===== config.mk =====
export PLATFORM = asap7
export DESIGN_NAME = move_sequencer
export DESIGN_NICKNAME = d
export VERILOG_FILES = /design/src/rtl/move_sequencer_pkg.sv /design/src/rtl/move_sequencer.sv
export SDC_FILE = /design/constraint.sdc
export NUM_CORES = 1
export LEC_CHECK = 0
export ABC_AREA = 0
export ABC_CLOCK_PERIOD_IN_PS = 310
export BUFFER_PORTS_ARGS = -buffer_cell BUFx2_ASAP7_75t_R
export CAP_MARGIN = 40
export CORE_UTILIZATION = 54
export CORNER = TC
export DETAILED_ROUTE_END_ITERATION = 10
export PLACE_DENSITY = 0.85
export REMOVE_ABC_BUFFERS = 1
export SLEW_MARGIN = 40
export SYNTH_ARGS = -nofsm -noshare
export SYNTH_HDL_FRONTEND = slang
export SYNTH_SLANG_ARGS = --single-unit

===== constraint.sdc =====
# times in ps, capacitances in fF
create_clock -name clk -period 310 [get_ports clk]
set_input_delay 77.5 -clock clk [delete_from_list [all_inputs] [get_ports clk]]
set_output_delay 77.5 -clock clk [all_outputs]
set_load 2 [all_outputs]

===== src/rtl/move_sequencer_pkg.sv =====
// Shared definitions for the connect-four move controller.
//   - board geometry defaults (ROWS_DEF / COLS_DEF)
//   - cell / player / winner codes
//   - move sequencer state encoding
//   - helper to hand the turn to the other player
package move_sequencer_pkg;

   localparam int ROWS_DEF = 6;
   localparam int COLS_DEF = 7;

   localparam logic [1:0] PIECE_EMPTY = 2'b00;
   localparam logic [1:0] PIECE_P1    = 2'b01;
   localparam logic [1:0] PIECE_P2    = 2'b10;
   localparam logic [1:0] PIECE_DRAW  = 2'b11;

   typedef enum logic [2:0] {
      ST_IDLE        = 3'd0,
      ST_SCAN        = 3'd1,
      ST_WRITE       = 3'd2,
      ST_CHECK_START = 3'd3,
      ST_WAIT_BUSY   = 3'd4,
      ST_WAIT_DONE   = 3'd5,
      ST_RESOLVE     = 3'd6,
      ST_OVER        = 3'd7
   } state_t;

   function automatic logic [1:0] other_player(input logic [1:0] p);
      return (p == PIECE_P1) ? PIECE_P2 : PIECE_P1;
   endfunction

endpackage


===== src/rtl/move_sequencer.sv =====
// Move controller for the connect-four core. Takes a column drop, scans the
// column bottom-up for the first empty cell, writes the current player's
// piece, runs victory_checker and records win / draw / next turn.
// Ports:
//   clk, rst_n                 clock, async active-low reset
//   new_game                   synchronous clear of game state (top priority)
//   move_valid/move_col/move_ready  drop request handshake
//   illegal_move               1-cycle pulse: column out of range or full
//   rd_row/rd_col/rd_data      shared board read port (scanner or checker)
//   wr_en/wr_row/wr_col/wr_data  board write, 1-cycle strobe
//   vc_start/vc_row/vc_col     checker start pulse and landed position
//   vc_row_read/vc_col_read    checker read address
//   vc_done/vc_winner          checker status and result
//   current_player/winner/game_over  game status
//
// state          | meaning
// ---------------+---------------------------------------------------
// ST_IDLE        | waiting for a drop request
// ST_SCAN        | reading one row per cycle for the landing cell
// ST_WRITE       | write strobe active, move counted
// ST_CHECK_START | checker start pulse, checker owns read port
// ST_WAIT_BUSY   | waiting for checker to drop done
// ST_WAIT_DONE   | waiting for checker to raise done
// ST_RESOLVE     | apply checker result / draw / turn change
// ST_OVER        | game finished, only new_game leaves
module move_sequencer
   import move_sequencer_pkg::*;
#(
   parameter int ROWS = ROWS_DEF,
   parameter int COLS = COLS_DEF
) (
   input  logic       clk,
   input  logic       rst_n,
   input  logic       new_game,
   input  logic       move_valid,
   input  logic [2:0] move_col,
   output logic       move_ready,
   output logic       illegal_move,
   output logic [2:0] rd_row,
   output logic [2:0] rd_col,
   input  logic [1:0] rd_data,
   output logic       wr_en,
   output logic [2:0] wr_row,
   output logic [2:0] wr_col,
   output logic [1:0] wr_data,
   output logic       vc_start,
   output logic [2:0] vc_row,
   output logic [2:0] vc_col,
   input  logic [2:0] vc_row_read,
   input  logic [2:0] vc_col_read,
   input  logic       vc_done,
   input  logic [1:0] vc_winner,
   output logic [1:0] current_player,
   output logic [1:0] winner,
   output logic       game_over
);

   localparam int              CNT_W     = $clog2(ROWS * COLS + 1);
   localparam logic [CNT_W-1:0] MAX_MOVES = CNT_W'(ROWS * COLS);
   localparam logic [CNT_W-1:0] CNT_SAT   = {CNT_W{1'b1}};
   localparam logic [3:0]      COLS_LIM  = 4'(COLS);
   localparam logic [2:0]      LAST_ROW  = 3'(ROWS - 1);

   state_t           state_q, state_d;
   logic [2:0]       col_q, col_d;
   logic [2:0]       scan_row_q, scan_row_d;
   logic [2:0]       land_row_q, land_row_d;
   logic [2:0]       land_col_q, land_col_d;
   logic [1:0]       player_q, player_d;
   logic [1:0]       winner_q, winner_d;
   logic             game_over_q, game_over_d;
   logic [CNT_W-1:0] move_cnt_q, move_cnt_d;
   logic             wr_en_q, wr_en_d;
   logic             vc_start_q, vc_start_d;
   logic             illegal_q, illegal_d;

   always_comb begin
      state_d     = state_q;
      col_d       = col_q;
      scan_row_d  = scan_row_q;
      land_row_d  = land_row_q;
      land_col_d  = land_col_q;
      player_d    = player_q;
      winner_d    = winner_q;
      game_over_d = game_over_q;
      move_cnt_d  = move_cnt_q;
      wr_en_d     = 1'b0;
      vc_start_d  = 1'b0;
      illegal_d   = 1'b0;

      // Strobes are registered: they are set on the transition into the
      // state in which they must be visible.
      case (state_q)
         ST_IDLE: begin
            if (move_valid) begin
               if ({1'b0, move_col} >= COLS_LIM) begin
                  illegal_d = 1'b1;
               end else begin
                  col_d      = move_col;
                  scan_row_d = 3'd0;
                  state_d    = ST_SCAN;
               end
            end
         end
         ST_SCAN: begin
            if (rd_data == PIECE_EMPTY) begin
               wr_en_d    = 1'b1;
               land_row_d = scan_row_q;
               land_col_d = col_q;
               state_d    = ST_WRITE;
            end else if (scan_row_q == LAST_ROW) begin
               illegal_d = 1'b1;
               state_d   = ST_IDLE;
            end else begin
               scan_row_d = scan_row_q + 3'd1;
            end
         end
         ST_WRITE: begin
            move_cnt_d = (move_cnt_q == CNT_SAT) ? move_cnt_q : move_cnt_q + 1'b1;
            vc_start_d = 1'b1;
            state_d    = ST_CHECK_START;
         end
         ST_CHECK_START: state_d = ST_WAIT_BUSY;
         ST_WAIT_BUSY:   if (!vc_done) state_d = ST_WAIT_DONE;
         ST_WAIT_DONE:   if (vc_done) state_d = ST_RESOLVE;
         ST_RESOLVE: begin
            if (vc_winner != PIECE_EMPTY) begin
               winner_d    = vc_winner;
               game_over_d = 1'b1;
               state_d     = ST_OVER;
            end else if (move_cnt_q == MAX_MOVES) begin
               winner_d    = PIECE_DRAW;
               game_over_d = 1'b1;
               state_d     = ST_OVER;
            end else begin
               player_d = other_player(player_q);
               state_d  = ST_IDLE;
            end
         end
         ST_OVER: state_d = ST_OVER;
         default: state_d = ST_IDLE;
      endcase

      if (new_game) begin
         state_d     = ST_IDLE;
         player_d    = PIECE_P1;
         winner_d    = PIECE_EMPTY;
         game_over_d = 1'b0;
         move_cnt_d  = '0;
         wr_en_d     = 1'b0;
         vc_start_d  = 1'b0;
         illegal_d   = 1'b0;
      end
   end

   always_ff @(posedge clk or negedge rst_n) begin
      if (!rst_n) begin
         state_q     <= ST_IDLE;
         col_q       <= 3'd0;
         scan_row_q  <= 3'd0;
         land_row_q  <= 3'd0;
         land_col_q  <= 3'd0;
         player_q    <= PIECE_P1;
         winner_q    <= PIECE_EMPTY;
         game_over_q <= 1'b0;
         move_cnt_q  <= '0;
         wr_en_q     <= 1'b0;
         vc_start_q  <= 1'b0;
         illegal_q   <= 1'b0;
      end else begin
         state_q     <= state_d;
         col_q       <= col_d;
         scan_row_q  <= scan_row_d;
         land_row_q  <= land_row_d;
         land_col_q  <= land_col_d;
         player_q    <= player_d;
         winner_q    <= winner_d;
         game_over_q <= game_over_d;
         move_cnt_q  <= move_cnt_d;
         wr_en_q     <= wr_en_d;
         vc_start_q  <= vc_start_d;
         illegal_q   <= illegal_d;
      end
   end

   // The checker owns the read port from its start pulse until it reports done.
   always_comb begin
      rd_row = scan_row_q;
      rd_col = col_q;
      if (state_q inside {ST_CHECK_START, ST_WAIT_BUSY, ST_WAIT_DONE}) begin
         rd_row = vc_row_read;
         rd_col = vc_col_read;
      end
   end

   assign move_ready     = (state_q == ST_IDLE);
   assign illegal_move   = illegal_q;
   assign wr_en          = wr_en_q;
   assign wr_row         = land_row_q;
   assign wr_col         = land_col_q;
   // The player only changes in ST_RESOLVE, so it is stable across the write.
   assign wr_data        = player_q;
   assign vc_start       = vc_start_q;
   assign vc_row         = land_row_q;
   assign vc_col         = land_col_q;
   assign current_player = player_q;
   assign winner         = winner_q;
   assign game_over      = game_over_q;

endmodule


# Yosys cells after proc, flatten, opt, wreduce, memory -nomap -nowiden
# Index checks and enable logic that the tools add are counted.
dict set report op_classes {
  magnitude_cmp 1
  muxes 44
  reduce_logical 15
  eq_ne 23
  n_addsub 2
  n_bitwise 1
}
# operator count
set ops {}
lappend ops {{2-to-1 mux 3 bit} 15}
lappend ops {{one-hot mux 3 bit (8 select lines)} 1}
lappend ops {{2-to-1 mux 2 bit} 9}
lappend ops {{2-to-1 mux 6 bit} 3}
lappend ops {{== test 3 bit, second input constant} 5}
lappend ops {{2-to-1 mux 1 bit} 14}
lappend ops {{!= test 2 bit, second input constant} 7}
lappend ops {{== test 6 bit, second input constant} 2}
lappend ops {{!= test 3 bit, second input constant} 4}
lappend ops {{AND reduction 5 bit} 2}
lappend ops {{nonzero test 2 bit} 4}
lappend ops {{adder 6 x 1 -> 6 bit, second input constant} 1}
lappend ops {{== test 3 x 2 -> 1 bit, second input constant} 2}
lappend ops {{one-hot mux 3 bit (2 select lines)} 1}
lappend ops {{AND reduction 2 bit} 3}
lappend ops {{AND reduction 3 bit} 2}
lappend ops {{nonzero test 3 bit} 2}
lappend ops {{!= test 4 bit, second input constant} 1}
lappend ops {{adder 3 x 1 -> 3 bit, second input constant} 1}
lappend ops {{== test 3 x 1 -> 1 bit, second input constant} 1}
lappend ops {{greater-or-equal comparator 3 bit, second input constant} 1}
lappend ops {{logical NOT 3 bit} 1}
lappend ops {{== test 2 x 1 -> 1 bit, second input constant} 1}
lappend ops {{logical NOT 2 bit} 1}
lappend ops {{2 further kinds} 2}
dict set report totals {
  output_inout_bits 29
  regBits 29
  word_cells 98
}

# Logic depth before layout (Yosys ltp)
# Gate-level depths: netlist of run 1.
dict set report logic_depth {
  ltp_word 6
  mapped_depth 8
}

# Worst setup path after synthesis of run 1
# No wires, ideal clock.
dict set report synth_path {
  path_kind {register to output}
  startpoint {register state_q[0]}
  endpoint {output port rd_row[1]}
  path_buffers 2
  path_slack_ps 14.0
  stages_incl_launch_ff 8
  t_arrival_ps 218.5
  path_cell_list {DFFASRHQNx1 -> BUFx6f -> INVx4 -> AND3x1 -> AO21x1 -> BUFx2 -> NOR2x1 -> AO21x1}
}
dict set report synth_via {
  elab_chain_cells 3
}
# element line_no
set synth_lines {}
lappend synth_lines {{start: declaration} move_sequencer.sv:64} ;# state_t state_q, state_d;
lappend synth_lines {{start signal: assignment} move_sequencer.sv:171} ;# state_q <= state_d;
lappend synth_lines {{== test 3 x 2 -> 1 bit or == test 3 bit (tied branches)} move_sequencer.sv:190} ;# if (state_q inside {ST_CHECK_START, ST_WAIT_BUSY, ST_WAIT_DONE}) begin
lappend synth_lines {{nonzero test 3 bit (*)} move_sequencer.sv:190}
lappend synth_lines {{2-to-1 mux 3 bit (*)} move_sequencer.sv:190}
lappend synth_lines {{end: declaration} move_sequencer.sv:39} ;# output logic [2:0] rd_row,
# Every way passes the cells marked *; elsewhere a longest branch is shown, timed or not.

# Worst setup path after layout of run 1
dict set report layout_path {
  startpoint {register state_q[1]}
  endpoint {output port rd_row[1]}
}
# Same word-level chain as after synthesis.

==> flow_summary.ini, run 1 <==
[synth]
yosys.area.top_type = DFFASRHQNx1
synth.top_cell.area_share_pct = 44.20
syn_avg_cell_area_um2 = 0.1344
yosysMostFrequentCell = DFFASRHQNx1
synth.top_cells.by_count = DFFASRHQNx1 (29), INVx1 (25), AO21x1 (20)
synth_seq_area_share_pct = 44.20
synthCells = 185
yosys_warnings = 1
synth_seq_cells = 29
synthFlopType = DFFASRHQNx1
async_flop_share_pct = 100.0
syn_area_um2 = 24.87
synth.area.top_cells = DFFASRHQNx1 (44%), AO21x1 (7.0%), NOR2x1 (4.9%)
synth_cell_types = 29

[timing]
fmax_ghz = 2.908
drv_slew = 0
period_share_pct = 110.9
rsz0062_at_grt = yes
finalCriticalPeriod_ps = 343.8
hold_viol = 0
hold_ws_ps = 43.03
worstMarginPinSlew_ps = 127.9
slew_headroom_pct = 60.03
clock_skew_ps = 4.125
setup_slack_ps = -33.82
setup_viol = 6

[job]
drv_cap = 0

[pwr]
ir_drop_mv = 2.526
p_sw_share_pct = 35.87
internal_power_uw = 227.5
clock_power_share_pct = 25.2
switchingPower_uw = 127.3
comb_power_share_pct = 40.4
leakage_nw = 24.41
p_seq_share_pct = 34.4
pwr_density_cell_nw_per_um2 = 11220

[detailed_routing]
avgRoutedWirePerCell_um = 1.505
ant_nets = 0
drc = 0
firstDrtPassIters = 3
num_vias = 1892
vias_per_cell = 6.084
drtIter0Drc = 31
wl_um = 468

[place]
dp_hpwl_um = 347.5
dpl-instance-area_um2 = 29.92
io_buffers = 46
gp_congestion = 0.4854

[cells_and_area]
postLayoutCoreUtil_pct = 72.33
diodes = 0
final_nets = 280
stdcell_area_um2 = 31.64
area_delta_synth_final_pct = 27.20
fillers = 230
drive_gt1_share_pct = 36.50

[critical_path]
critPathLaunchType = flip-flop
cp-end-kind = output port
critical_path_required_ps = 233
cp_num_buf_inv = 3
cpPeakStageDelay_ps = 76
cp_max_fo = 6
crit_type = flip-flop to output port
arrival_ps = 266
critical-path-top-delay-family = flip-flops
crit_chain = INVx4 -> AND3x1 -> AO21x1 -> BUFx6f -> NOR2x1 -> AO21x1 -> BUFx3
crit_path_frequent_cell = AO21x1
crit_slowest_cell = DFFASRHQNx1

[global_routing]
grt_pass1_vias = 1766
grt_pass1_wl_um = 755
grt_usage_pct = 7.657
gr-total-overflow = 0
grt_max_degree = 30

[clock_network]
cts-root-buf = BUFx2
cts_buffers = 5
ctsHoldBuffers = 0
htreeDepth = 2
clk_pin_slew_ps = 29
clockBufferDepth = 2
cts_sinks = 29
clock_latency_ps = 50
tritoncts = built

[floorplanning]
fp.dieH_um = 8.786
dieArea_um2 = 77.19
die_x_um = 8.786
core_um2 = 43.74
rows = 24
ios = 47
start_util_pct = 56.87

[outcome]
outcome = finished with violations
violations = setup timing

[worst_hold_path]
min_path_type = input port to flip-flop
## worst register-to-register path: cells and delay by family (launching register included)
kind	cells	stage delay, ps
buf+inv	2	51
compound gates	3	84
simple gates	2	55
flops	1	76
## cells in the final DEF, fill, tap and decap left out, types with 2 or more instances in the layout
cell         netlist  layout
BUFx2             12      45
DFFASRHQNx1       29      29
TIEHIx1            1      29
INVx1             25      25
AO21x1            20      20
BUFx3              1      18
AND3x1            13      13
NOR2x1            14      13
NAND2x1           11      11
OR3x1             10      10
OA21x2             6       6
OAI21x1            6       6
AOI21x1            5       5
OA211x2            5       5
OR4x2              4       4
AND2x2             3       3
INVx4              2       2
NOR2x2             1       2
NAND3x1            2       2
BUFx8              0       2
## kinds of logic (layout without fill, tap and decap cells)
group | count (synthesis) | count (layout) | synth area share (%)
AO/OA/AOI/OAI | 44 | 44 | 18.29
buffers and inverters | 45 | 95 | 11.90
AND/OR/NAND/NOR | 64 | 64 | 24.15
flip-flops | 29 | 29 | 44.20
other | 1 | 29 | 0.1758
XOR/XNOR | 2 | 2 | 1.290
## per-stage QoR
| stage | total power, mW | TNS, ps | cells | setup WS [ps] |
|---|---|---|---|---|
| floorplan | 0.2109 | 0 | 195 | 1.563 |
| finish | 0.3548 | -195.6 | 311 | -33.82 |
| global placement | 0.2597 | 0 | 297 | 23.94 |
| CTS | 0.3545 | -195.0 | 308 | -33.43 |
| global route | 0.3668 | -246.8 | 311 | -42.54 |
| detailed placement | 0.2623 | 0 | 297 | 20.29 |
## registers in the layout, indices dropped and copies added (netlist names)
name	cells
col_q	3
move_cnt_q	6
illegal_move	1
current_player	2
vc_row	3
vc_start	1
scan_row_q	3
state_q	3
vc_col	3
winner	2
wr_en	1
game_over	1
## per-layer routing
metal / track usage (%) / vias to the layer above / wire length, um
M7: 0 / - / 0
M3: 15.05 / 130 / 232
M4: 2.574 / 37 / 51
M2: 15.90 / 999 / 154
M1: - / 726 / -
M5: 4.097 / 0 / 29
M6: 0 / 0 / 0
## path summary, 6_finish.rpt
kind | from | to | slack [ps] | cells past startpoint
worst min-delay path | new_game | game_over | 43 | 2
worst min register to register | vc_col[2] | vc_col[2] | 57 | 1
worst max-delay path | state_q[1] | rd_row[1] | -34 | 7
min in group asynchronous | rst_n | move_cnt_q[3] | 45 | 1
max in group asynchronous | rst_n | current_player[0] | 203 | 1
worst max register to register | state_q[1] | scan_row_q[1] | 25 | 7
## repair_timing
action                                  in CTS  in global routing
resized for setup                            7                  3
cloned                                       1                  0
endpoints found under the setup margin       6                  6
endpoints found under the hold margin        0                  0
setup buffers                                2                  3
pin swaps                                    1                  1
## cell type report
cell class	count	area [um2]	area share [%]
inverters	27	1.268	4.009
repair buffers	60	4.753	15.02
flip-flops and latches	29	10.99	34.75
clock buffers	8	0.9185	2.903
multi-input cells	110	11.04	34.88
well taps	48	1.400	4.424
tie cells	29	1.268	4.009
## power by group through the flow
stage	clock network [mW]	registers, mW	logic, mW
floorplan	0	0.123	0.0875
global placement	0	0.124	0.136
detailed placement	0	0.124	0.138
CTS	0.0899	0.122	0.143
global route	0.0935	0.123	0.150
finish	0.0893	0.122	0.143
Note: power is estimated with default switching activity, not from simulation.
==> run 2, diff against run 1 <==
- RECOVER_POWER: default -> 50
==> flow_summary.ini, run 2 (same netlist as run 1, synthesis figures left out) <==
[critical_path]
crit_slowest_cell = DFFASRHQNx1
cp-end-kind = output port
critical-path-top-delay-family = flip-flops
cp_num_buf_inv = 3
crit_path_frequent_cell = AO21x1
critical_path_required_ps = 233
arrival_ps = 267
cp_max_fo = 6
cpPeakStageDelay_ps = 76
crit_type = flip-flop to output port
critPathLaunchType = flip-flop
rrSetupSlack_ps = 25
crit_chain = INVx4 -> AND3x1 -> AO21x1 -> BUFx6f -> NOR2x1 -> AO21x1 -> BUFx3

[floorplanning]
core_um2 = 43.74
rows = 24
fp.dieH_um = 8.786
dieArea_um2 = 77.19
die_x_um = 8.786
ios = 47
start_util_pct = 56.87

[timing]
worstMarginPinSlew_ps = 127.1
drv_slew = 0
fmax_ghz = 2.906
setup_viol = 6
finalCriticalPeriod_ps = 344.2
hold_viol = 0
period_share_pct = 111.0
clock_skew_ps = 4.057
slew_headroom_pct = 60.28
rsz0062_at_grt = yes
setup_slack_ps = -34.17

[clock_network]
cts-root-buf = BUFx2
cts_sinks = 29
clk_pin_slew_ps = 29
clockBufferDepth = 2
clock_latency_ps = 50
htreeDepth = 2
cts_buffers = 5
tritoncts = built
ctsHoldBuffers = 0

[worst_hold_path]
min_path_type = input port to flip-flop

[detailed_routing]
avgRoutedWirePerCell_um = 1.508
ant_nets = 0
top_layer = M5
wl_m3_um = 234
wl_um = 469
drc = 0
num_vias = 1893
vias_per_cell = 6.087
firstDrtPassIters = 3
dr_wl_m4_um = 52
m2_length_um = 153
drtIter0Drc = 29

[outcome]
outcome = finished with violations
violations = setup timing

[place]
gp_congestion = 0.4854
pre_cts_slack_ps = 20.29
dp_hpwl_um = 347.5
io_buffers = 46

[pwr]
clock_power_share_pct = 25.2
comb_power_share_pct = 40.4
p_sw_share_pct = 35.87
pwr_density_cell_nw_per_um2 = 11220
p_seq_share_pct = 34.4
ir_drop_mv = 2.524
internal_power_uw = 227.5
leakage_nw = 24.34
switchingPower_uw = 127.3

[cells_and_area]
area_delta_synth_final_pct = 27.14
largest_reg_flops = 6
top_register = move_cnt_q
final_nets = 280
final_common_cell = BUFx2
diodes = 0
postLayoutCoreUtil_pct = 72.30
layout_common_cells = BUFx2 (46), DFFASRHQNx1 (29), TIEHIx1 (29), INVx1 (25), AO21x1 (20)
drive_gt1_share_pct = 36.50

[global_routing]
grt_pass1_wl_um = 755
grt_pass1_vias = 1766
grt_max_degree = 30
grt_usage_pct = 7.657
gr-total-overflow = 0

[job]
drv_cap = 0
run 2: cell types whose count changed in the layout (fill, tap and decap cells not counted):
cell	previous run	this run
BUFx2	45	46
BUFx3	18	17
run 2: per-stage QoR:
step	TNS (ps)	hold slack, ps	power (mW)	cell area [um2]	cells
floorplan	0	50.83	0.2109	24.41	195
global placement	0	57.89	0.2597	29.92	297
detailed placement	0	58.44	0.2623	29.92	297
CTS	-195.0	43.32	0.3545	31.23	308
global route	-246.8	42.09	0.3667	31.62	311
finish	-197.7	42.99	0.3548	31.62	311
run 2: worst reg2reg max path, delay by kind of cell, from the launching register on:
kind / cells / stage delay, ps
buf+inv: 2 / 51
flops: 1 / 76
compound gates: 3 / 84
simple gates: 2 / 55
run 2: power by group through the flow:
stage          sequential (mW)  clock [mW]  combinational, mW
2_1_floorplan            0.123           0             0.0875
3_3_place_gp             0.124           0              0.136
3_5_place_dp             0.124           0              0.138
4_1_cts                  0.122      0.0899              0.143
5_1_grt                  0.123      0.0935              0.150
6_report                 0.122      0.0894              0.143
run 2: path summary, 6_finish.rpt:
| kind | startpoint | to | cells after the start |
|---|---|---|---|
| worst max register to register | state_q[1] | scan_row_q[1] | 7 |
| max in group asynchronous | rst_n | current_player[0] | 1 |
| worst min register to register | vc_col[2] | vc_col[2] | 1 |
| worst max-delay path | state_q[1] | rd_row[1] | 7 |
| worst min-delay path | new_game | game_over | 2 |
| min in group asynchronous | rst_n | move_cnt_q[3] | 1 |
run 2: cell type report:
cell class | instances | area, um2
clock buffers | 8 | 0.9185
fillers | 231 | 12.12
inverters | 27 | 1.268
multi-input cells | 110 | 11.04
flip-flops and latches | 29 | 10.99
well taps | 48 | 1.400
tie cells | 29 | 1.268
repair buffers | 60 | 4.739
run 2: what timing repair did:
item	CTS	global route
resized for setup	7	3
pin swaps	1	1
setup endpoints to repair	6	6
gates cloned	1	0
setup buffers	2	3
run 2: per-layer routing:
layer | track usage, % | up-vias
M1 | - | 726
M2 | 15.90 | 999
M3 | 15.05 | 131
M4 | 2.574 | 37
M5 | 4.097 | 0
M6 | 0 | 0
M7 | 0 | -
==> run 3, diff against run 2 <==
- ABC_AREA: 0 -> 1
- CORE_UTILIZATION: 54 -> 55
==> flow_summary.ini, run 3 <==
[timing]
rsz0062_at_grt = yes
period_share_pct = 108.4
finalCriticalPeriod_ps = 336.0
drv_slew = 0
finalSetupTns_ps = -146.6
clock_skew_ps = 4.067
hold_viol = 0
fmax_ghz = 2.976
slew_headroom_pct = 58.99
setup_slack_ps = -25.98
hold_ws_ps = 40.64
setup_viol = 6
worstMarginPinSlew_ps = 131.2

[critical_path]
cp-end-kind = output port
rrSetupSlack_ps = 38
crit_type = flip-flop to output port
critical_path_required_ps = 233
worstReg2RegStart = state_q[1]
arrival_ps = 258
ff2ff_path_depth = 8
r2r_end = move_cnt_q[3]
critPathLaunchType = flip-flop
cp_max_fo = 7

[detailed_routing]
drtIter0Drc = 56
firstDrtPassIters = 2
avgRoutedWirePerCell_um = 1.410
wl_um = 499
ant_nets = 0
num_vias = 2005
vias_per_cell = 5.664
drc = 0

[synth]
yosys.area.top_type = DFFASRHQNx1
synthCells = 222
synth_seq_area_share_pct = 38.49
synth.top_cell.area_share_pct = 38.49
synth_cell_types = 26
synthFlopType = DFFASRHQNx1
yosys_warnings = 1
synth.area.top_cells = DFFASRHQNx1 (38%), NAND2x1 (9.2%), NOR2x1 (8.9%)
synth_seq_cells = 29
async_flop_share_pct = 100.0
syn_avg_cell_area_um2 = 0.1287
yosysMostFrequentCell = INVx1
synth.top_cells.by_count = INVx1 (32), NAND2x1 (30), DFFASRHQNx1 (29), NOR2x1 (29), AOI21x1 (16)
syn_area_um2 = 28.56

[pwr]
leakage_nw = 27.35
ir_drop_mv = 2.352
pwr_density_cell_nw_per_um2 = 11390

[clock_network]
cts_buffers = 5
htreeDepth = 2
clk_pin_slew_ps = 29
clockBufferDepth = 2
cts-root-buf = BUFx2
ctsHoldBuffers = 0
clock_latency_ps = 51
cts_sinks = 29
tritoncts = built

[floorplanning]
rows = 26
die_x_um = 9.206
ios = 47
core_um2 = 50.04
fp.dieH_um = 9.206
dieArea_um2 = 84.75
start_util_pct = 57.08

[cells_and_area]
top_register = move_cnt_q
layout_common_cells = BUFx2 (44), INVx1 (33), NAND2x1 (29), DFFASRHQNx1 (29), TIEHIx1 (29)
fillers = 271
drive_gt1_share_pct = 34.77
diodes = 0
final_nets = 319
seq_area_um2 = 10.99
largest_reg_flops = 6
multiInputGateArea_um2 = 14.30
area_delta_synth_final_pct = 24.86
final_common_cell = BUFx2

[worst_hold_path]
min_path_type = input port to asynchronous set/reset pin

[place]
io_buffers = 46
dp_hpwl_um = 378.2
gp_congestion = 0.4981

[global_routing]
gr-total-overflow = 0
grt_pass1_wl_um = 813
grt_usage_pct = 7.342
grt_pass1_vias = 1873
grt_max_degree = 30

[job]
drv_cap = 0

[outcome]
outcome = finished with violations
violations = setup timing
run 3: changes by cell type in the layout (fill, tap and decap cells not counted), sizes merged, moves of 6 or more:
| cell | change |
|---|---|
| INV | +13 |
| OR3 | -8 |
| AOI21 | +11 |
| NAND2 | +21 |
| OA21 | +6 |
| NOR2 | +18 |
| AO21 | -8 |
| AND3 | -12 |
run 3: cells by family (layout without fill, tap and decap cells):
| family | after synthesis | after routing | synth area share (%) |
|---|---|---|---|
| XOR/XNOR | 2 | 2 | 1.123 |
| flip-flops | 29 | 29 | 38.49 |
| buffers and inverters | 55 | 106 | 11.64 |
| AO/OA/AOI/OAI | 50 | 51 | 18.68 |
| AND/OR/NAND/NOR | 85 | 85 | 29.91 |
| other | 1 | 29 | 0.1531 |
run 3: per-stage QoR:
step	power (mW)	std cells	util, %	area, um2	worst slack (ps)
after floorplan	0.2526	234	-	28.43	-6.888
after global placement	0.3067	339	67.77	33.91	7.854
after detailed placement	0.3091	339	67.77	33.91	3.345
after CTS	0.3987	352	70.78	35.41	-25.24
after global routing	0.4216	354	71.27	35.66	-35.53
final	0.4063	354	71.27	35.66	-25.98
run 3: repair_timing:
action / 4_1_cts / 5_1_grt
setup buffers: 4 / 2
setup endpoints to repair: 7 / 7
pin swaps: 3 / 3
cloned: 1 / 0
hold endpoints to repair: 0 / 0
gates resized for setup: 8 / 6
run 3: layout make-up:
class	count	area share, %
Clock buffer	7	2.167
Clock inverter	1	0.2453
Inverter	39	5.478
Multi-Input combinational cell	138	40.11
Timing Repair Buffer	59	13.37
Sequential cell	29	30.83
Tap cell	52	4.252
Tie cell	29	3.557
run 3: metal layers:
| metal | part of all wire, % | routed length [um] | up-vias | global-route usage (%) |
|---|---|---|---|---|
| M1 | - | - | 802 | - |
| M2 | 35 | 176 | 1054 | 15.96 |
| M3 | 49 | 247 | 113 | 14.23 |
| M4 | 8.8 | 44 | 36 | 2.235 |
| M5 | 6.0 | 30 | 0 | 3.577 |
| M6 | 0 | 0 | 0 | 0 |
| M7 | 0 | 0 | - | 0 |
run 3: power by group:
part           switching, mW  internal [mW]  total (mW)
clock                 0.0405         0.0448      0.0853
combinational          0.102         0.0941       0.196
sequential            0.0194          0.105       0.125
run 3: worst max path at each step:
stage | to | startpoint
floorplan | rd_col[0] | state_q[2]
global placement | rd_row[0] | state_q[1]
CTS | rd_col[1] | state_q[1]
finish | rd_row[2] | state_q[1]
detailed placement | rd_col[2] | state_q[1]
global route | rd_row[0] | state_q[1]
run 3: critical path, stage by stage (launching register included):
cell and delay [ps]:
DFFASRHQNx1 79, INVx3 18, NAND2x2 11, AO21x2 37
NAND2x1 19, OA21x2 23, BUFx3 18
